Note: the PDK is modified. The flow below ran on IHP SG13G2 with a modified .lib file, in which the cells' delays, pin capacitances and power were randomly rescaled. The results are therefore not those of the original IHP SG13G2. The other PDK files (.lef, .gds, wire RC) are unchanged.

--- src/rtl/fp_add_pkg.sv ---
// Shared widths, FSM encoding and result payload for the FP-add alignment stage.
package fp_add_pkg;

    localparam int unsigned EXP_W  = 8;
    localparam int unsigned MANT_W = 28;
    localparam int unsigned AMT_W  = 4;

    typedef enum logic [1:0] {
        IDLE  = 2'd0,
        SHIFT = 2'd1,
        DONE  = 2'd2
    } state_e;

    typedef struct packed {
        logic              comp;
        logic [EXP_W-1:0]  exp_v;
        logic [MANT_W-1:0] mant;
        logic [MANT_W-1:0] aligned;
    } align_result_t;

endpackage

--- src/rtl/sticky_rshift.sv ---
// Right shift by 0..8 with every shifted-out bit OR-merged into bit 0.
module sticky_rshift
    import fp_add_pkg::*;
(
    input  logic [MANT_W-1:0] data_i,
    input  logic [AMT_W-1:0]  amt_i,
    output logic [MANT_W-1:0] data_c_o
);

    logic [MANT_W-1:0] lost_mask;
    logic              lost;

    always_comb begin
        lost_mask = (MANT_W'(1) << amt_i) - MANT_W'(1);
        lost      = |(data_i & lost_mask);
        data_c_o  = data_i >> amt_i;
        data_c_o[0] = data_c_o[0] | lost | data_i[0];
    end

endmodule

--- src/rtl/align_sequencer.sv ---
// Exponent compare and multi-cycle sticky alignment of the smaller mantissa.
module align_sequencer
    import fp_add_pkg::*;
#(
    parameter int unsigned SHIFT_STEP = 4
) (
    input  logic              clk,
    input  logic              rst_n,
    input  logic              in_valid,
    output logic              in_ready,
    input  logic [EXP_W-1:0]  exp_A,
    input  logic [EXP_W-1:0]  exp_B,
    input  logic [MANT_W-1:0] mantis_A,
    input  logic [MANT_W-1:0] mantis_B,
    output logic              out_valid,
    input  logic              out_ready,
    output logic              comp_code,
    output logic [EXP_W-1:0]  exp_out,
    output logic [MANT_W-1:0] mantis_out,
    output logic [MANT_W-1:0] mantis_aligned
);

    localparam logic [EXP_W-1:0] STEP_E    = EXP_W'(SHIFT_STEP);
    localparam logic [EXP_W-1:0] FLUSH_LIM = EXP_W'(MANT_W);

    state_e            state_q, state_d;
    logic [EXP_W-1:0]  rem_q, rem_d;
    align_result_t     res_q, res_d;
    logic              in_ready_q, in_ready_d;
    logic              out_valid_q, out_valid_d;

    logic              a_ge_b;
    logic [EXP_W-1:0]  diff;
    logic [MANT_W-1:0] small_mant;
    logic [AMT_W-1:0]  amt;
    logic [MANT_W-1:0] shifted_c;

    // Operand compare; ties favour A.
    always_comb begin
        a_ge_b     = (exp_A >= exp_B);
        diff       = a_ge_b ? (exp_A - exp_B) : (exp_B - exp_A);
        small_mant = a_ge_b ? mantis_B : mantis_A;
        amt        = (rem_q < STEP_E) ? AMT_W'(rem_q) : AMT_W'(STEP_E);
    end

    sticky_rshift u_sticky_rshift (
        .data_i   (res_q.aligned),
        .amt_i    (amt),
        .data_c_o (shifted_c)
    );

    always_comb begin
        state_d = state_q;
        rem_d   = rem_q;
        res_d   = res_q;
        case (state_q)
            IDLE: begin
                if (in_valid) begin
                    res_d.comp    = a_ge_b;
                    res_d.exp_v   = a_ge_b ? exp_A : exp_B;
                    res_d.mant    = a_ge_b ? mantis_A : mantis_B;
                    res_d.aligned = small_mant;
                    rem_d         = diff;
                    if (diff == '0) begin
                        state_d = DONE;
                    end else if (diff >= FLUSH_LIM) begin
                        // Everything shifts out: only the sticky survives.
                        res_d.aligned = {{(MANT_W-1){1'b0}}, |small_mant};
                        state_d       = DONE;
                    end else begin
                        state_d = SHIFT;
                    end
                end
            end
            SHIFT: begin
                res_d.aligned = shifted_c;
                rem_d         = rem_q - EXP_W'(amt);
                if (rem_d == '0) begin
                    state_d = DONE;
                end
            end
            DONE: begin
                if (out_ready) begin
                    state_d = IDLE;
                end
            end
            default: state_d = IDLE;
        endcase
        in_ready_d  = (state_d == IDLE);
        out_valid_d = (state_d == DONE);
    end

    always_ff @(posedge clk or negedge rst_n) begin
        if (!rst_n) begin
            state_q     <= IDLE;
            rem_q       <= '0;
            res_q       <= '0;
            in_ready_q  <= 1'b1;
            out_valid_q <= 1'b0;
        end else begin
            state_q     <= state_d;
            rem_q       <= rem_d;
            res_q       <= res_d;
            in_ready_q  <= in_ready_d;
            out_valid_q <= out_valid_d;
        end
    end

    assign in_ready       = in_ready_q;
    assign out_valid      = out_valid_q;
    assign comp_code      = res_q.comp;
    assign exp_out        = res_q.exp_v;
    assign mantis_out     = res_q.mant;
    assign mantis_aligned = res_q.aligned;

endmodule

--- config.mk ---
export PLATFORM = ihp-sg13g2
export DESIGN_NAME = align_sequencer
export DESIGN_NICKNAME = d
export VERILOG_FILES = /design/src/rtl/fp_add_pkg.sv /design/src/rtl/sticky_rshift.sv /design/src/rtl/align_sequencer.sv
export SDC_FILE = /design/constraint.sdc
export NUM_CORES = 1
export LEC_CHECK = 0
export ABC_AREA = 1
export ABC_CLOCK_PERIOD_IN_PS = 1400
export BUFFER_PORTS_ARGS = -buffer_cell sg13g2_buf_2
export CAP_MARGIN = 10
export CORE_ASPECT_RATIO = 0.8
export CORE_MARGIN = 22
export CORE_UTILIZATION = 45
export DETAILED_ROUTE_END_ITERATION = 6
export LIB_FILES = /design/modified/sg13g2_stdcell_typ_1p20V_25C.lib
export PLACE_DENSITY = 0.82
export SLEW_MARGIN = 25
export SYNTH_ARGS = -nofsm -noshare
export SYNTH_HDL_FRONTEND = slang
export SYNTH_SLANG_ARGS = --single-unit
--- constraint.sdc ---
create_clock -name clk -period 1.4 [get_ports clk]
set_input_delay 0 -clock clk [delete_from_list [all_inputs] [get_ports clk]]
set_output_delay 0 -clock clk [all_outputs]
set_load 0.005 [all_outputs]
--- ihp-sg13g2_excerpts/config.mk ---
# Some lines of ihp-sg13g2/config.mk
# A value set with ?= is a default, which the design's own settings replace.
export DONT_USE_CELLS += \
sg13g2_lgcp_1 \
sg13g2_sighold \
sg13g2_slgcp_1 \
sg13g2_dfrbp_2
export IO_PLACER_V ?= Metal2
export IO_PLACER_H ?= Metal3
export CORE_MARGIN ?= 17.5
export PLACE_DENSITY ?= 0.65
export MIN_ROUTING_LAYER    ?= Metal2
export MAX_ROUTING_LAYER    ?= Metal5
--- ihp-sg13g2_excerpts/tech.lef ---
# Some lines of ihp-sg13g2/lef/sg13g2_tech.lef
LAYER Metal2
  TYPE ROUTING ;
  DIRECTION VERTICAL ;
  PITCH 0.48 ;
  WIDTH 0.20 ;
END Metal2
LAYER Metal3
  TYPE ROUTING ;
  DIRECTION HORIZONTAL ;
  PITCH 0.42 ;
  WIDTH 0.20 ;
END Metal3
LAYER Metal4
  TYPE ROUTING ;
  DIRECTION VERTICAL ;
  PITCH 0.48 ;
  WIDTH 0.20 ;
END Metal4
LAYER Metal5
  TYPE ROUTING ;
  DIRECTION HORIZONTAL ;
  PITCH 0.42 ;
  WIDTH 0.20 ;
END Metal5
# Some lines of ihp-sg13g2/lef/sg13g2_stdcell.lef
SITE CoreSite
  CLASS CORE ;
  SIZE 0.48 BY 3.78 ;
END CoreSite
--- ihp-sg13g2_excerpts/setRC.tcl ---
# Some lines of ihp-sg13g2/setRC.tcl
# kohm/um and pF/um, for estimates until the routed wires are extracted.
set_layer_rc -layer Metal2 -resistance 2.53519E-03 -capacitance 1.69121E-04
set_layer_rc -layer Metal3 -resistance 1.54329E-03 -capacitance 1.82832E-04
set_layer_rc -layer Metal4 -resistance 6.31424E-04 -capacitance 1.66454E-04
set_layer_rc -layer Metal5 -resistance 6.84051E-04 -capacitance 8.57431E-05
set_wire_rc -signal -resistance 2.07259E-03 -capacitance 1.73072E-04
set_wire_rc -clock -resistance 2.48603E-03 -capacitance 1.44812E-04
--- ihp-sg13g2_excerpts/modified/cells.lib ---
/* modified .lib: these are not the original PDK's values */
/* An excerpt, not the whole library; the values are the modified ones that the flow read. Cells:
   for some kinds of gate, the type with the most instances after synthesis of run 1. It also covers
   part of the worst setup path after synthesis of run 1. Some of that path's arcs have their delay
   table, with only the index points near the path's slews and loads. Where several tables fit an
   arc's edges, the slowest sets its delay; tables that set no delay on this path are left out.
   Further tables are examples, with their first few index points only. Everything else is left out.
   */
/* /design/modified/sg13g2_stdcell_typ_1p20V_25C.lib (modified) */
library (sg13g2_stdcell_typ_1p20V_25C) {
  delay_model : table_lookup;
  capacitive_load_unit (1,pf);
  leakage_power_unit : "1pW";
  time_unit : "1ns";
  voltage_unit : "1V";
  nom_voltage : 1.2;
  power_lut_template (POWER_7x7ds1) {
    variable_1 : input_transition_time;
    variable_2 : total_output_net_capacitance;
  }
  lu_table_template (TIMING_DELAY_7x7ds1) {
    variable_1 : input_net_transition;
    variable_2 : total_output_net_capacitance;
  }
  power_lut_template (passive_POWER_7x1ds1) {
    variable_1 : input_transition_time;
  }
  cell (sg13g2_a21o_1) {
    area : 12.7008;
    pin (X) {
      direction : "output";
      function : "((A1*A2)+B1)";
      timing () {
        related_pin : "B1";
        timing_sense : positive_unate;
        timing_type : combinational;
        when : "(A1 * !A2)";
        cell_fall (TIMING_DELAY_7x7ds1) {
          index_1 ("0.0186, 0.0966");
          index_2 ("0.001, 0.0234, 0.039");
          values ( \
            "0.0630981, 0.108327, 0.133491", \
            "0.085785, 0.131274, 0.156661" \
          );
        }
      }
    }
    pin (A1) {
      direction : "input";
      capacitance : 0.00184795;
      rise_capacitance : 0.00184279;
      fall_capacitance : 0.00185313;
    }
    pin (A2) {
      direction : "input";
      capacitance : 0.00190899;
      rise_capacitance : 0.00193895;
      fall_capacitance : 0.00187903;
    }
    pin (B1) {
      direction : "input";
      capacitance : 0.00178951;
      rise_capacitance : 0.00183325;
      fall_capacitance : 0.00174577;
    }
  }
  cell (sg13g2_a21oi_1) {
    area : 9.072;
    cell_leakage_power : 160.268;
    pin (Y) {
      direction : "output";
      function : "!((A1*A2)+B1)";
      internal_power () {
        related_pin : "B1";
        rise_power (POWER_7x7ds1) {
          index_1 ("0.0186, 0.0966, 0.174");
          index_2 ("0.001, 0.0234");
          values ( \
            "0.00330717, 0.00396702", \
            "0.00321951, 0.00360002", \
            "0.00344661, 0.00348712" \
          );
        }
      }
    }
    pin (A1) {
      direction : "input";
      capacitance : 0.00204947;
      rise_capacitance : 0.00203043;
      fall_capacitance : 0.00206851;
    }
    pin (A2) {
      direction : "input";
      capacitance : 0.00207365;
      rise_capacitance : 0.00210516;
      fall_capacitance : 0.00204215;
    }
    pin (B1) {
      direction : "input";
      capacitance : 0.00195724;
      rise_capacitance : 0.00200518;
      fall_capacitance : 0.0019093;
    }
  }
  cell (sg13g2_buf_1) {
    area : 7.2576;
    cell_leakage_power : 138.999;
    pin (X) {
      direction : "output";
      function : "A";
    }
    pin (A) {
      direction : "input";
      capacitance : 0.00205968;
      rise_capacitance : 0.00208638;
      fall_capacitance : 0.00203299;
    }
  }
  cell (sg13g2_buf_2) {
    area : 9.072;
    pin (X) {
      direction : "output";
      function : "A";
      timing () {
        related_pin : "A";
        timing_sense : positive_unate;
        timing_type : combinational;
        cell_rise (TIMING_DELAY_7x7ds1) {
          index_1 ("0.0186, 0.0966, 0.174");
          index_2 ("0.001, 0.0468, 0.078");
          values ( \
            "0.0655999, 0.147656, 0.198861", \
            "0.109405, 0.192726, 0.243875", \
            "0.137748, 0.222802, 0.274029" \
          );
        }
      }
    }
    pin (A) {
      direction : "input";
      capacitance : 0.00238353;
      rise_capacitance : 0.00242333;
      fall_capacitance : 0.00234372;
    }
  }
  cell (sg13g2_dfrbpq_1) {
    area : 48.9888;
    cell_leakage_power : 536.042;
    pin (Q) {
      direction : "output";
      function : "IQ";
      timing () {
        related_pin : "CLK";
        timing_sense : non_unate;
        timing_type : rising_edge;
        cell_fall (TIMING_DELAY_7x7ds1) {
          index_1 ("0.0186, 0.0966");
          index_2 ("0.001, 0.0234, 0.039");
          values ( \
            "0.169714, 0.23003, 0.268104", \
            "0.211083, 0.271538, 0.309763" \
          );
        }
      }
    }
    pin (CLK) {
      direction : "input";
      capacitance : 0.00204956;
      rise_capacitance : 0.00219732;
      fall_capacitance : 0.00187718;
      internal_power () {
        rise_power (passive_POWER_7x1ds1) {
          index_1 ("0.0186, 0.0966");
          values ( \
            "0.0174539, 0.0168436" \
          );
        }
      }
    }
    pin (D) {
      direction : "input";
      capacitance : 0.00105052;
      rise_capacitance : 0.00104305;
      fall_capacitance : 0.00105799;
    }
    pin (RESET_B) {
      direction : "input";
      capacitance : 0.00376413;
      rise_capacitance : 0.00377148;
      fall_capacitance : 0.003758;
    }
    ff (IQ,IQN) {
      clear : "RESET_B'";
      clocked_on : "CLK";
      next_state : "D";
    }
  }
  cell (sg13g2_inv_1) {
    area : 5.4432;
    cell_leakage_power : 63.6332;
    pin (Y) {
      direction : "output";
      function : "!(A)";
      internal_power () {
        related_pin : "A";
        rise_power (POWER_7x7ds1) {
          index_1 ("0.0186, 0.0966, 0.174");
          index_2 ("0.001, 0.0234");
          values ( \
            "0.0026116, 0.00335835", \
            "0.00261082, 0.00294266", \
            "0.00292641, 0.00284686" \
          );
        }
      }
    }
    pin (A) {
      direction : "input";
      capacitance : 0.00209324;
      rise_capacitance : 0.00213102;
      fall_capacitance : 0.00205547;
    }
  }
  cell (sg13g2_inv_2) {
    area : 7.2576;
    pin (Y) {
      direction : "output";
      function : "!(A)";
      timing () {
        related_pin : "A";
        timing_sense : negative_unate;
        timing_type : combinational;
        cell_fall (TIMING_DELAY_7x7ds1) {
          index_1 ("0.0186, 0.0966");
          index_2 ("0.001, 0.0468");
          values ( \
            "0.0138422, 0.0573335", \
            "0.0273745, 0.0937992" \
          );
        }
      }
    }
    pin (A) {
      direction : "input";
      capacitance : 0.00414266;
      rise_capacitance : 0.00421677;
      fall_capacitance : 0.00406855;
    }
  }
  cell (sg13g2_mux2_1) {
    area : 18.144;
    cell_leakage_power : 241.412;
    pin (X) {
      direction : "output";
      function : "(!S*A0)+(S*A1)";
      timing () {
        related_pin : "A0";
        timing_sense : positive_unate;
        timing_type : combinational;
        cell_rise (TIMING_DELAY_7x7ds1) {
          index_1 ("0.0186, 0.0966");
          index_2 ("0.001, 0.0234");
          values ( \
            "0.0738744, 0.139909", \
            "0.107082, 0.173428" \
          );
        }
      }
    }
    pin (A0) {
      direction : "input";
      capacitance : 0.00208541;
      rise_capacitance : 0.00211726;
      fall_capacitance : 0.00205356;
    }
    pin (A1) {
      direction : "input";
      capacitance : 0.00216346;
      rise_capacitance : 0.00219518;
      fall_capacitance : 0.00213174;
    }
    pin (S) {
      direction : "input";
      capacitance : 0.00378773;
      rise_capacitance : 0.00382244;
      fall_capacitance : 0.00375302;
    }
  }
  cell (sg13g2_nand2_1) {
    area : 7.2576;
    cell_leakage_power : 95.0574;
    pin (Y) {
      direction : "output";
      function : "!(A*B)";
    }
    pin (A) {
      direction : "input";
      capacitance : 0.00225103;
      rise_capacitance : 0.00228356;
      fall_capacitance : 0.00221849;
    }
    pin (B) {
      direction : "input";
      capacitance : 0.00232293;
      rise_capacitance : 0.0024149;
      fall_capacitance : 0.00223096;
    }
  }
  cell (sg13g2_nand4_1) {
    area : 10.8864;
    pin (Y) {
      direction : "output";
      function : "!(A*B*C*D)";
      timing () {
        related_pin : "D";
        timing_sense : negative_unate;
        timing_type : combinational;
        cell_fall (TIMING_DELAY_7x7ds1) {
          index_1 ("0.0186, 0.0966");
          index_2 ("0.001, 0.0234");
          values ( \
            "0.0837859, 0.263499", \
            "0.109882, 0.292885" \
          );
        }
      }
    }
    pin (A) {
      direction : "input";
      capacitance : 0.0022394;
      rise_capacitance : 0.00226393;
      fall_capacitance : 0.00221487;
    }
    pin (B) {
      direction : "input";
      capacitance : 0.00234807;
      rise_capacitance : 0.00242344;
      fall_capacitance : 0.00227268;
    }
    pin (C) {
      direction : "input";
      capacitance : 0.00236267;
      rise_capacitance : 0.00244797;
      fall_capacitance : 0.00227738;
    }
    pin (D) {
      direction : "input";
      capacitance : 0.00233949;
      rise_capacitance : 0.00243459;
      fall_capacitance : 0.00224439;
    }
  }
  cell (sg13g2_nor2_1) {
    area : 7.2576;
    cell_leakage_power : 103.654;
    pin (Y) {
      direction : "output";
      function : "!(A+B)";
    }
    pin (A) {
      direction : "input";
      capacitance : 0.00215888;
      rise_capacitance : 0.00213865;
      fall_capacitance : 0.00217912;
    }
    pin (B) {
      direction : "input";
      capacitance : 0.00207253;
      rise_capacitance : 0.00212487;
      fall_capacitance : 0.00202019;
    }
  }
  cell (sg13g2_nor3_1) {
    area : 9.072;
    pin (Y) {
      direction : "output";
      function : "!(A+B+C)";
      timing () {
        related_pin : "C";
        timing_sense : negative_unate;
        timing_type : combinational;
        cell_rise (TIMING_DELAY_7x7ds1) {
          index_1 ("0.0186, 0.0966, 0.174");
          index_2 ("0.001, 0.0234");
          values ( \
            "0.0615664, 0.286611", \
            "0.0895194, 0.319558", \
            "0.107965, 0.353525" \
          );
        }
      }
    }
    pin (A) {
      direction : "input";
      capacitance : 0.0021378;
      rise_capacitance : 0.00210879;
      fall_capacitance : 0.00216679;
    }
    pin (B) {
      direction : "input";
      capacitance : 0.0021458;
      rise_capacitance : 0.00213898;
      fall_capacitance : 0.00215263;
    }
    pin (C) {
      direction : "input";
      capacitance : 0.00205812;
      rise_capacitance : 0.00211309;
      fall_capacitance : 0.00200315;
    }
  }
  cell (sg13g2_o21ai_1) {
    area : 9.072;
    cell_leakage_power : 178.562;
    pin (Y) {
      direction : "output";
      function : "!((A1+A2)*B1)";
      timing () {
        related_pin : "A1";
        timing_sense : negative_unate;
        timing_type : combinational;
        cell_rise (TIMING_DELAY_7x7ds1) {
          index_1 ("0.0186, 0.0966, 0.174");
          index_2 ("0.001, 0.0234, 0.039");
          values ( \
            "0.0741941, 0.248226, 0.367392", \
            "0.105837, 0.284196, 0.403676", \
            "0.126411, 0.314979, 0.434897" \
          );
        }
      }
    }
    pin (A1) {
      direction : "input";
      capacitance : 0.00252866;
      rise_capacitance : 0.00259813;
      fall_capacitance : 0.00245919;
    }
    pin (A2) {
      direction : "input";
      capacitance : 0.00250545;
      rise_capacitance : 0.00264566;
      fall_capacitance : 0.00236525;
    }
    pin (B1) {
      direction : "input";
      capacitance : 0.00240722;
      rise_capacitance : 0.00247472;
      fall_capacitance : 0.00233973;
    }
  }
  cell (sg13g2_or2_1) {
    area : 9.072;
    cell_leakage_power : 106.852;
    pin (X) {
      direction : "output";
      function : "(A+B)";
      timing () {
        related_pin : "A";
        timing_sense : positive_unate;
        timing_type : combinational;
        cell_rise (TIMING_DELAY_7x7ds1) {
          index_1 ("0.0186, 0.0966");
          index_2 ("0.001, 0.0234");
          values ( \
            "0.0496027, 0.10766", \
            "0.0823068, 0.140825" \
          );
        }
      }
    }
    pin (A) {
      direction : "input";
      capacitance : 0.00160469;
      rise_capacitance : 0.00159855;
      fall_capacitance : 0.00161082;
    }
    pin (B) {
      direction : "input";
      capacitance : 0.00149313;
      rise_capacitance : 0.00152682;
      fall_capacitance : 0.00145943;
    }
  }
  cell (sg13g2_xnor2_1) {
    area : 14.5152;
    cell_leakage_power : 157.761;
    pin (Y) {
      direction : "output";
      function : "!(A^B)";
      timing () {
        related_pin : "A";
        timing_sense : non_unate;
        timing_type : combinational;
        cell_rise (TIMING_DELAY_7x7ds1) {
          index_1 ("0.0186, 0.0966");
          index_2 ("0.001, 0.0234");
          values ( \
            "0.0511323, 0.17523", \
            "0.0770215, 0.205468" \
          );
        }
      }
    }
    pin (A) {
      direction : "input";
      capacitance : 0.00382282;
      rise_capacitance : 0.00384539;
      fall_capacitance : 0.00380025;
    }
    pin (B) {
      direction : "input";
      capacitance : 0.00346005;
      rise_capacitance : 0.00347453;
      fall_capacitance : 0.00344557;
    }
  }
}
Results with the modified .lib:
* Yosys cells after proc, flatten, opt, wreduce, memory -nomap -nowiden
Cells that the tools add are included.
W data, S select, Z words.
** Operators by class
- Divide/modulo/power cells :: 0
- Bitwise operators :: 3
- $add $sub $neg :: 4
- Order comparisons :: 3
- $mul :: 0
- Eq/ne operators :: 4
- Shifts and indexed selects :: 2
- Reductions and logical operators :: 9
- Multiplexer cells :: 17
** Operators by type and width (number)
- $mux W28 :: 5
- $pmux W28 S2 :: 1
- $reduce_or A28 Y1 :: 2
- $and A28 B28 Y28 :: 1
- $shl A1 B4 Y28 const A :: 1
- $shr A28 B4 Y28 :: 1
- $sub A28 B2 Y28 const B :: 1
- $mux W8 :: 3
- $logic_not A8 Y1 :: 2
- $pmux W8 S2 :: 1
- $sub A8 B8 Y8 :: 2
- $mux W2 :: 5
- $ge A8 B5 Y1 const B :: 1
- $ge A8 B8 Y1 :: 1
- $lt A8 B3 Y1 const B :: 1
- $sub A8 B4 Y8 :: 1
- $pmux W2 S3 :: 1
- $eq A2 B2 Y1 const B :: 2
- $logic_not A2 Y1 :: 2
- $mux W4 :: 1
- $reduce_and A2 Y1 :: 2
- $eq A2 B1 Y1 const B :: 1
- $ne A2 B2 Y1 const B :: 1
- $or A1 B1 Y1 :: 2
- $reduce_bool A2 Y1 :: 1
** Storage, ports and cells
- Memory bits (writable) :: 0
- Logic and storage cells :: 50
- Bits in read-only memories :: 0
- Memories :: 0
- Flip-flop bits (word level) :: 77
- Latch bits :: 0

* Logic depth before layout (Yosys ltp)
Gate-level depths: netlist of run 1.
- Depth after elaboration :: 9
- Mapped depth :: 22
- Gate-level depth less buffers :: 21

* Hierarchy
From an unflattened synthesis of run 1, not the netlist that was laid out.
** Second synthesis, totals
- Cells, all modules :: 1007
- Area total of the unflattened synthesis :: 11625.8 um^2
** By module, submodules not included
- align_sequencer :: area each 9031.4 um^2, instances 1, cells each 719, sequential area each 3723.1 um^2
- sticky_rshift :: area each 2594.4 um^2, instances 1, cells each 288, sequential area each 0.0 um^2

* Worst setup path after synthesis of run 1
Ideal clock, no wire load.
- Kind :: flip-flop to flip-flop
- Start point :: register rem_q[5]
- End point :: register res_q, in the netlist mantis_aligned[2]
- Period minus slack after synthesis :: 1347 ps
- Library setup time :: 128 ps
- Cell stages (with the launch flop) :: 15
- Setup slack :: 53 ps
- Arrival :: 1220 ps
- Path buffers :: 4
- Cells stage by stage :: dfrbpq_1 > inv_2 > nand4_1 > nor3_1 > buf_2 > inv_2 > buf_8 > nor2_2 > buf_4 > buf_8 > a21oi_1 > a22oi_1 > a21oi_1 > a21o_1 > a21o_1
** Between the ends
- Longest elaborated chain between the ends :: 4
** Ends and longest elaborated chain
- start: declaration :: line align_sequencer.sv:27 : logic [EXP_W-1:0] rem_q, rem_d;
- start signal: assignment :: line align_sequencer.sv:102 : rem_q <= rem_d;
- $lt A8 B3 Y1 :: line align_sequencer.sv:43 : amt = (rem_q < STEP_E) ? AMT_W'(rem_q) : AMT_W'(STEP_E);
- $mux W4 :: line align_sequencer.sv:43
- $shr A28 B4 Y28 :: line sticky_rshift.sv:16 : data_c_o = data_i >> amt_i;
- $pmux W28 S2 :: line align_sequencer.sv:56 : case (state_q)
- end signal: assignment :: line align_sequencer.sv:103 : res_q <= res_d;
- end: declaration :: line align_sequencer.sv:28 : align_result_t res_q, res_d;
Every way passes these cells.
A chain may end at the register's enable or synchronous reset.

* Worst setup path in the final report of run 1
- Start point :: register rem_q[5]
- End point :: register res_q, in the netlist mantis_aligned[15]
The elaborated chain is that of the path after synthesis.

* The excerpt's cells in the synthesized netlist of run 1
** Cells by type
- inv_1 :: number 172, total area 936.2 um^2
- a21oi_1 :: number 136, total area 1233.8 um^2
- nand2_1 :: number 96, total area 696.7 um^2
- nor2_1 :: number 83, total area 602.4 um^2
- dfrbpq_1 :: number 76, total area 3723.1 um^2
- buf_1 :: number 23, total area 166.9 um^2
- o21ai_1 :: number 14, total area 127.0 um^2
- inv_2 :: number 8, total area 58.1 um^2
- xnor2_1 :: number 6, total area 87.1 um^2
- buf_2 :: number 6, total area 54.4 um^2
- nor3_1 :: number 5, total area 45.4 um^2
- a21o_1 :: number 3, total area 38.1 um^2
- mux2_1 :: number 1, total area 18.1 um^2
- nand4_1 :: number 1, total area 10.9 um^2
- or2_1 :: number 1, total area 9.1 um^2
- other types (17) :: number 209, total area 2591.5 um^2
- all cells :: number 840, total area 10398.9 um^2

* Slew, load and delay along the worst setup path after synthesis of run 1
Ideal clock, no wire load.
** Start of the path
- Kind :: flip-flop to flip-flop
- Launch clock arrival :: 0.0000 ns
** Arc by arc
- dfrbpq_1 :: timing arc CLK->Q, transitions rise->fall, input slew 0.0000 ns, fanout 2, load 0.0061 pF, arc delay 0.1736 ns
- inv_2 :: timing arc A->Y, transitions fall->rise, input slew 0.0320 ns, fanout 4, load 0.0094 pF, arc delay 0.0269 ns
- nand4_1 :: timing arc D->Y, transitions rise->fall, input slew 0.0232 ns, fanout 2, load 0.0042 pF, arc delay 0.1108 ns
- nor3_1 :: timing arc C->Y, transitions fall->rise, input slew 0.0855 ns, fanout 1, load 0.0024 pF, arc delay 0.1001 ns
- buf_2 :: timing arc A->X, transitions rise->rise, input slew 0.0903 ns, fanout 8, load 0.0195 pF, arc delay 0.1395 ns
- inv_2 :: timing arc A->Y, transitions rise->fall, input slew 0.0622 ns, fanout 2, load 0.0097 pF, arc delay 0.0321 ns
- buf_8 :: timing arc A->X, transitions fall->fall, input slew 0.0227 ns, fanout 10, load 0.0225 pF, arc delay 0.0849 ns
- nor2_2 :: timing arc B->Y, transitions fall->rise, input slew 0.0282 ns, fanout 3, load 0.0081 pF, arc delay 0.0623 ns
- buf_4 :: timing arc A->X, transitions rise->rise, input slew 0.0589 ns, fanout 10, load 0.0346 pF, arc delay 0.1404 ns
- buf_8 :: timing arc A->X, transitions rise->rise, input slew 0.0611 ns, fanout 10, load 0.0211 pF, arc delay 0.0987 ns
- a21oi_1 :: timing arc A2->Y, transitions rise->fall, input slew 0.0304 ns, fanout 2, load 0.0040 pF, arc delay 0.0427 ns
- a22oi_1 :: timing arc B2->Y, transitions fall->rise, input slew 0.0315 ns, fanout 1, load 0.0020 pF, arc delay 0.0417 ns
- a21oi_1 :: timing arc A1->Y, transitions rise->fall, input slew 0.0436 ns, fanout 1, load 0.0018 pF, arc delay 0.0365 ns
- a21o_1 :: timing arc B1->X, transitions fall->fall, input slew 0.0259 ns, fanout 1, load 0.0018 pF, arc delay 0.0667 ns
- a21o_1 :: timing arc B1->X, transitions fall->fall, input slew 0.0171 ns, fanout 1, load 0.0011 pF, arc delay 0.0628 ns
** End of the path
- Arrival :: 1.2198 ns
- Required time :: 1.2723 ns
- Setup slack :: 0.0525 ns

Results with the modified .lib:
==> impl_metrics.json, run 1 <==
{
  "post_dp_cell_area_sq_um": 12580,
  "slew_headroom": 0.8991,
  "antenna_cells": 0,
  "clkPwrFrac": 0.164,
  "chipHeight_um": 180.0,
  "ioPinCount": 143,
  "rsz0062_at_grt": "true",
  "critical_path_class": "flop to flop",
  "layout_common_cells": "172 x inv_1, 158 x buf_1, 154 x buf_2",
  "drive_gt1_frac": 0.2347,
  "clock_path_buffers": 2,
  "wl_metal3_um": 13960,
  "ir_drop_mv": 59.54,
  "powerDensity_nw_per_um2": 940.9,
  "grt.total_usage": 0.1144,
  "first_iter_violations": 664,
  "finalMaxSlewViolations": 0,
  "ys_warn_count": 1,
  "core_sq_um": 22420,
  "power.net_switching_w": 0.003299,
  "p_int_w": 0.01078,
  "postSynthAreaPerCell_sq_um": 12.38,
  "cts_root_buf": "buf_8",
  "switching_share": 0.2343,
  "start_kind": "flop",
  "syn_area_sq_um": 10400,
  "p_seq_frac": 0.523,
  "grt_overflow": 0,
  "hp-class": "input port to flop",
  "grtUsagemetal4": 0.01189,
  "cts_tree": "built",
  "route.detailed.drc": 0,
  "grt_max_degree": 17,
  "ys.flop_type": "dfrbpq_1",
  "post-route-period-util": 1.033,
  "min_to": "rem_q[7]",
  "gp_congestion": 0.5911,
  "status": "finished with violations",
  "row_count": 35,
  "avgViaCountPerCell": 5.935,
  "grt_pass1_vias": 7081,
  "r2r_end": "mantis_aligned[15]",
  "clock_latency_ps": 340,
  "fill_cells": 1120,
  "antenna_left": 0,
  "die_w_um": 214.0,
  "p_leak_nw": 599.1,
  "required_ps": 1610,
  "final_util": 0.6675,
  "first_pass_iters": 5,
  "tap_cells": 0,
  "r2r_slack_ps": -50,
  "wire_per_inst_um": 27.16,
  "wl_um": 33220,
  "clk_pin_slew_ps": 30,
  "setup_viol": 6,
  "hp-start": "exp_B[7]",
  "ys_ff_latch": 76,
  "synthCells": 840,
  "cp_max_fo": 8,
  "pwr-share-comb": 0.312,
  "cts_buffers": 17,
  "fp.dieArea_sq_um": 38510,
  "arrival_ps": 1660,
  "drv_fanout": 1,
  "finalWorstSetupSlack_ps": -46.17,
  "fmax_mhz": 691.5,
  "r2r_start": "rem_q[5]",
  "dp_hpwl_um": 23810,
  "period_minus_slack_ps": 1446,
  "worstMarginPinSlew_ps": 252.9,
  "wl_metal4_um": 2746,
  "stdcell_area_sq_um": 14960,
  "metal2_length_um": 16460,
  "finalPower_w": 0.01408,
  "clock-sinks": 76,
  "vias": 7259,
  "layout_commonest_cell": "inv_1",
  "tns_ps": -133.9,
  "holdPathStages": 6,
  "numPortBuffers": 142,
  "htreeDepth": 4,
  "areaGrowthSynthToFinish_pct": 43.85,
  "grt_antenna_before_repair": 0,
  "end_kind": "flop",
  "drv_cap": 0,
  "rr_worst_depth": 14,
  "grt-busiest-layer": "Metal2",
  "grt_pass1_wl_um": 49400,
  "seq_area_frac_synth": 0.3580,
  "use_metal3": 0.1712,
  "skew_ps": 8.835,
  "nNetsFinal": 1297,
  "violations": "fanout limit, setup timing",
  "synth_area_leaders": "dfrbpq_1 36%, a21oi_1 12%, inv_1 9.0%, a22oi_1 8.5%, nand2_1 6.7%",
  "hold_violations": 0,
  "grtUsagemetal2": 0.2912,
  "synth_top_area_share": 0.3580,
  "synthesis.nets": 916,
  "synth.largest_area_cell": "dfrbpq_1",
  "synth_cell_type_count": 32,
  "start_util": 0.4640
}
sequential cells by signal (all words and copies together), names as in the netlist:
name,count
in_ready,1
rem_q,8
exp_out,8
mantis_aligned,28
state_q,1
comp_code,1
out_valid,1
mantis_out,28
cells in the mapped netlist, types with 3 or more instances:
cell type / count
buf_16: 4
a21oi_2: 13
buf_2: 6
buf_8: 8
nor2_1: 83
nand2b_1: 11
a21oi_1: 136
inv_1: 172
a22oi_1: 81
buf_1: 23
nand2b_2: 18
nor2b_1: 26
nand2_2: 6
o21ai_1: 14
inv_2: 8
xnor2_1: 6
a221oi_1: 11
a21o_1: 3
nand3_1: 14
nand2_1: 96
dfrbpq_1: 76
nor3_1: 5
nor2_2: 7
timing repair:
action                     4_1_cts  5_1_grt
gates resized for setup          2       63
hold buffers                    75        0
pin swaps                        0       22
hold endpoints to repair        49        0
setup endpoints to repair        4       46
setup buffers                    0        9
stage by stage:
step | instances | setup WS [ps] | hold WS [ps]
final | 1223 | -46.17 | 52.55
after global routing | 1223 | -138.3 | 46.76
after CTS | 1215 | 9.562 | 36.66
after detailed placement | 1119 | -219.3 | 177.0
after global placement | 1118 | -94.85 | 173.4
after floorplan | 840 | 52.52 | 91.88
final cells by class:
cell class	count	area (sq um)	area share
timing repair buffer	405	4228	0.2825
clock inverter	4	21.77	0.001455
inverter	181	1016	0.06790
sequential	76	3727	0.2491
clock buffer	17	749.3	0.05008
multi-input combinational	540	5222	0.3490
power by group through the flow:
stage	combinational, W	sequential (W)	clock (W)
CTS	0.00409	0.00731	0.00233
global route	0.00485	0.00744	0.00244
finish	0.00440	0.00737	0.00232
detailed placement	0.00393	0.00735	0
global placement	0.00380	0.00733	0
floorplan	0.00230	0.00723	0
routing by layer:
metal,share of wire,up-vias
Metal2,0.50,3290
Metal4,0.083,12
Metal3,0.42,399
Metal5,0.0017,-
Metal1,-,3558
critical path: stages, from the launching register on:
cell and delay, ps:
dfrbpq_2 210, inv_2 20, nand4_1 160, nor3_2 150, inv_2 60, nor2_2 120
buf_8 140, inv_4 30, buf_16 80, nor2_1 50, a21oi_1 30, a221oi_1 100
o21ai_1 90, inv_1 30, a22oi_1 30
cell families after synthesis:
kind of cell / share of synthesized area
compound gates: 0.2525
xor+xnor: 0.01117
buf+inv: 0.1563
flops: 0.3580
mux: 0.001745
simple gates: 0.2202
how the worst max path moves through the flow:
stage,start,to,slack (ps),depth (start not counted)
6_report,rem_q[5],mantis_aligned[15],-50,14
5_1_grt,rem_q[7],mantis_aligned[15],-140,14
4_1_cts,rem_q[4],mantis_aligned[23],10,12
3_5_place_dp,exp_A[0],mantis_aligned[0],-220,22
3_3_place_gp,exp_A[7],mantis_out[5],-90,13
2_1_floorplan,rem_q[5],mantis_aligned[2],50,14
Note: power is estimated with default switching activity, not from simulation.
==> inputs of run 2 (changes only) <==
- RECOVER_POWER: default -> 50
Results with the modified .lib:
==> impl_metrics.json, run 2 (synthesis results as in run 1) <==
{
  "ioPinCount": 143,
  "clock-sinks": 76,
  "rr_worst_depth": 14,
  "start_kind": "flop",
  "arrival_ps": 1650,
  "setup_viol": 5,
  "cts_tree": "built",
  "drv_cap": 0,
  "stdcell_area_sq_um": 14860,
  "chipHeight_um": 180.0,
  "antenna_left": 0,
  "wl_metal4_um": 2637,
  "dp_hpwl_um": 23810,
  "cts_root_buf": "buf_8",
  "wl_um": 33150,
  "finalMaxSlewViolations": 0,
  "first_pass_iters": 5,
  "post_dp_cell_area_sq_um": 12580,
  "grt_max_degree": 17,
  "slew_headroom": 0.8941,
  "holdPathStages": 6,
  "crit_top_cell": "inv_2",
  "tns_ps": -97.15,
  "slowest_stage": "dfrbpq_2",
  "grt.total_usage": 0.1144,
  "drive_gt1_frac": 0.1897,
  "drv_fanout": 1,
  "antenna_cells": 0,
  "p_leak_nw": 598.0,
  "critical_path_class": "flop to flop",
  "hp-class": "input port to flop",
  "cts_buffers": 17,
  "max_stage_delay_ps": 210,
  "nNetsFinal": 1297,
  "start_util": 0.4640,
  "vias": 7300,
  "finalWorstSetupSlack_ps": -38.44,
  "clk_pin_slew_ps": 30,
  "route.detailed.drc": 0,
  "required_ps": 1610,
  "critical_path_cell_count": 14,
  "post-route-period-util": 1.027,
  "layout_common_cells": "213 x buf_1, 172 x inv_1, 123 x a21oi_1",
  "fmax_mhz": 695.2,
  "period_minus_slack_ps": 1438,
  "hold_violations": 0,
  "fp.dieArea_sq_um": 38510,
  "htreeDepth": 4,
  "numPortBuffers": 142,
  "metal2_length_um": 16510,
  "path_buf_inv": 6,
  "grt_pass1_vias": 7081,
  "status": "finished with violations",
  "critPathTopFamily": "simple AND/OR/NAND/NOR gates",
  "tap_cells": 0,
  "layout_commonest_cell": "buf_1",
  "core_sq_um": 22420,
  "path_cells": "inv_2, nand4_1, nor3_2, inv_2, nor2_2, buf_8, inv_4, buf_16, nor2_1, a21oi_1, a221oi_1, o21ai_1, inv_1, a22oi_1",
  "first_iter_violations": 640,
  "die_w_um": 214.0,
  "violations": "fanout limit, setup timing",
  "worstMarginPinSlew_ps": 265.6,
  "areaGrowthSynthToFinish_pct": 42.89,
  "finalPower_w": 0.01393,
  "wire_per_inst_um": 27.10,
  "gp_congestion": 0.5911,
  "clock_path_buffers": 2,
  "grt_overflow": 0,
  "grt_antenna_before_repair": 0,
  "rsz0062_at_grt": "true",
  "row_count": 35,
  "avgViaCountPerCell": 5.969,
  "clock_latency_ps": 350,
  "ir_drop_mv": 59.90,
  "cp_max_fo": 8,
  "skew_ps": 14.21,
  "wl_metal3_um": 13900,
  "fill_cells": 1140,
  "grt_pass1_wl_um": 49400,
  "powerDensity_nw_per_um2": 937.0,
  "end_kind": "flop"
}
==> run 2: cell count changes in the layout (fill, tap and decap cells not counted) <==
cell / previous run / this run
buf_2: 154 / 99
buf_1: 158 / 213
==> run 2: power breakdown <==
group | internal, W | total, W | switching, W
clock network | 0.00161 | 0.00232 | 0.000708
registers | 0.00689 | 0.00735 | 0.000464
logic | 0.00215 | 0.00426 | 0.00211
==> run 2: through the flow <==
step | cells | utilization | setup slack [ps] | hold slack, ps
global placement | 1118 | 0.5607 | -94.85 | 173.4
finish | 1223 | 0.6631 | -38.44 | 45.86
detailed placement | 1119 | 0.5611 | -219.3 | 177.0
floorplan | 840 | - | 52.52 | 91.88
global route | 1223 | 0.6631 | -138.3 | 46.76
CTS | 1215 | 0.6507 | 9.562 | 36.66
==> run 2: final timing paths <==
check                                from                 end  slack, ps
max                              rem_q[5]  mantis_aligned[15]        -40
min                              exp_B[7]            rem_q[7]         50
max reg2reg                      rem_q[5]  mantis_aligned[15]        -40
min reg2reg                mantis_out[22]      mantis_out[22]        280
max in group asynchronous           rst_n      mantis_out[15]        370
min in group asynchronous           rst_n            rem_q[2]        400
==> run 2: tightest hold or removal path, cell delays in order <==
cell and delay (ps):
buf_2 70, xnor2_1 110, a21oi_1 30, nand2_1 40
buf_1 70, a221oi_1 40
==> run 2: routing by layer <==
metal   global-route usage  part of all wire
Metal2              0.2912              0.50
Metal3              0.1712              0.42
Metal4             0.01189             0.080
Metal5                   0            0.0029
==> run 2: what timing repair did <==
item,in CTS,in global routing
resized for setup,2,63
setup endpoints to repair,4,46
setup buffers,0,9
hold endpoints to repair,49,0
hold buffers,75,0
pin swaps,0,22
==> run 2: layout make-up <==
class,count,area [sq um],area share
Clock inverter,4,21.77,0.001465
Multi-Input combinational cell,540,5222,0.3513
Inverter,181,1016,0.06836
Timing Repair Buffer,405,4128,0.2777
Sequential cell,76,3727,0.2507
Clock buffer,17,749.3,0.05041
==> inputs of run 3 (changes only) <==
- CORE_ASPECT_RATIO: 0.8 -> default
- RECOVER_POWER: 50 -> default
Results with the modified .lib:
==> impl_metrics.json, run 3 (synthesis results as in run 1) <==
{
  "rr_worst_depth": 12,
  "antenna_cells": 0,
  "critical_path_class": "flop to flop",
  "ioPinCount": 143,
  "tap_cells": 0,
  "layout_commonest_cell": "inv_1",
  "worstMarginPinSlew_ps": 260.9,
  "first_iter_violations": 478,
  "p_leak_nw": 636.4,
  "start_util": 0.4536,
  "status": "finished with violations",
  "rsz0062_at_grt": "true",
  "core_sq_um": 22930,
  "gp_congestion": 0.5622,
  "setup_viol": 0,
  "cp_max_fo": 8,
  "areaGrowthSynthToFinish_pct": 42.61,
  "chipHeight_um": 196.0,
  "htreeDepth": 4,
  "avgViaCountPerCell": 5.919,
  "violations": "hold timing, fanout limit",
  "arrival_ps": 1600,
  "r2r_end": "mantis_aligned[5]",
  "grt_antenna_before_repair": 0,
  "cts_tree": "built",
  "slowest_stage": "dfrbpq_1",
  "numPortBuffers": 142,
  "grt_pass1_wl_um": 46600,
  "grt_max_degree": 17,
  "clk_pin_slew_ps": 30,
  "drv_fanout": 1,
  "die_w_um": 196.0,
  "r2r_start": "rem_q[7]",
  "slew_headroom": 0.8960,
  "hold_violations": 2,
  "path_cells": "inv_2, nand4_1, nor3_2, inv_2, nor2_2, buf_8, buf_8, mux2_1, a22oi_1, nand3_1, inv_1, a22oi_1",
  "powerDensity_nw_per_um2": 938.3,
  "r2r_slack_ps": 10,
  "finalMaxSlewViolations": 0,
  "finalPower_w": 0.01392,
  "period_minus_slack_ps": 1389,
  "antenna_left": 0,
  "start_kind": "flop",
  "required_ps": 1610,
  "cts_root_buf": "buf_8",
  "layout_common_cells": "172 x inv_1, 160 x buf_2, 152 x buf_1",
  "end_kind": "flop",
  "skew_ps": 11.31,
  "whs_ps": -2.847,
  "final_util": 0.6468,
  "vias": 7239,
  "grt_pass1_vias": 6936,
  "cts_buffers": 17,
  "max_stage_delay_ps": 200,
  "grt.total_usage": 0.1061,
  "fmax_mhz": 719.7,
  "row_count": 40,
  "fp.dieArea_sq_um": 38430,
  "clock_path_buffers": 2,
  "wl_um": 31190,
  "drive_gt1_frac": 0.2216,
  "hp-class": "input port to async pin",
  "post-route-period-util": 0.9924,
  "place_ws_ps": -97.35,
  "grt_overflow": 0,
  "ir_drop_mv": 54.51,
  "wire_per_inst_um": 25.50,
  "dp_hpwl_um": 22060,
  "clock-sinks": 76,
  "clock_latency_ps": 340,
  "finalWorstSetupSlack_ps": 10.59,
  "drv_cap": 0,
  "nNetsFinal": 1297,
  "route.detailed.drc": 0,
  "first_pass_iters": 5
}
[run 3: worst max-delay path by stage]
stage / startpoint / cells past startpoint / to
6_report: rem_q[7] / 12 / mantis_aligned[5]
3_5_place_dp: exp_A[0] / 21 / mantis_aligned[0]
5_1_grt: rem_q[7] / 11 / mantis_aligned[13]
3_3_place_gp: exp_A[1] / 21 / mantis_aligned[0]
2_1_floorplan: rem_q[5] / 14 / mantis_aligned[2]
4_1_cts: rem_q[4] / 11 / mantis_aligned[18]
[run 3: per-layer routing]
metal / part of all wire / GRT usage / routed length (um) / vias up
Metal2: 0.48 / 0.2632 / 15010 / 3277
Metal3: 0.42 / 0.1615 / 13220 / 402
Metal4: 0.094 / 0.01282 / 2920 / 4
Metal5: 0.0015 / 0 / 46 / -
Metal1: - / - / - / 3556
[run 3: critical path: cells and delay by family (launching register included)]
kind                   cells  cell delay [ps]
AND/OR/NAND/NOR            4              480
AO/OA/AOI/OAI              2              100
flip-flops                 1              200
buffers and inverters      5              330
multiplexers               1              160
[run 3: metrics by stage]
stage          TNS [ps]  std cells  instance area, sq um
2_1_floorplan         0        840                 10400
3_3_place_gp     -89.97       1116                 12530
3_5_place_dp      -1128       1116                 12530
4_1_cts               0       1214                 14550
5_1_grt          -350.2       1223                 14830
6_report              0       1223                 14830
[run 3: cell type report]
class,instances,area (sq um)
Sequential cell,76,3723
Multi-Input combinational cell,540,5126
Clock buffer,17,749.3
Clock inverter,4,21.77
Fill cell,1158,8099
Timing Repair Buffer,405,4202
Inverter,181,1012
[run 3: repair_timing]
action                     4_1_cts  5_1_grt
cloned                           0        0
setup endpoints to repair        9       30
pin swaps                        1       11
hold buffers                    75        0
hold endpoints to repair        52        0
setup buffers                    2       11
resized for setup                1       35
[run 3: where the power goes]
| part | total (W) | switching (W) | internal, W |
|---|---|---|---|
| registers | 0.00733 | 0.000450 | 0.00688 |
| clock network | 0.00228 | 0.000675 | 0.00161 |
| logic | 0.00430 | 0.00200 | 0.00230 |
| total | 0.0139 | 0.00313 | 0.0108 |
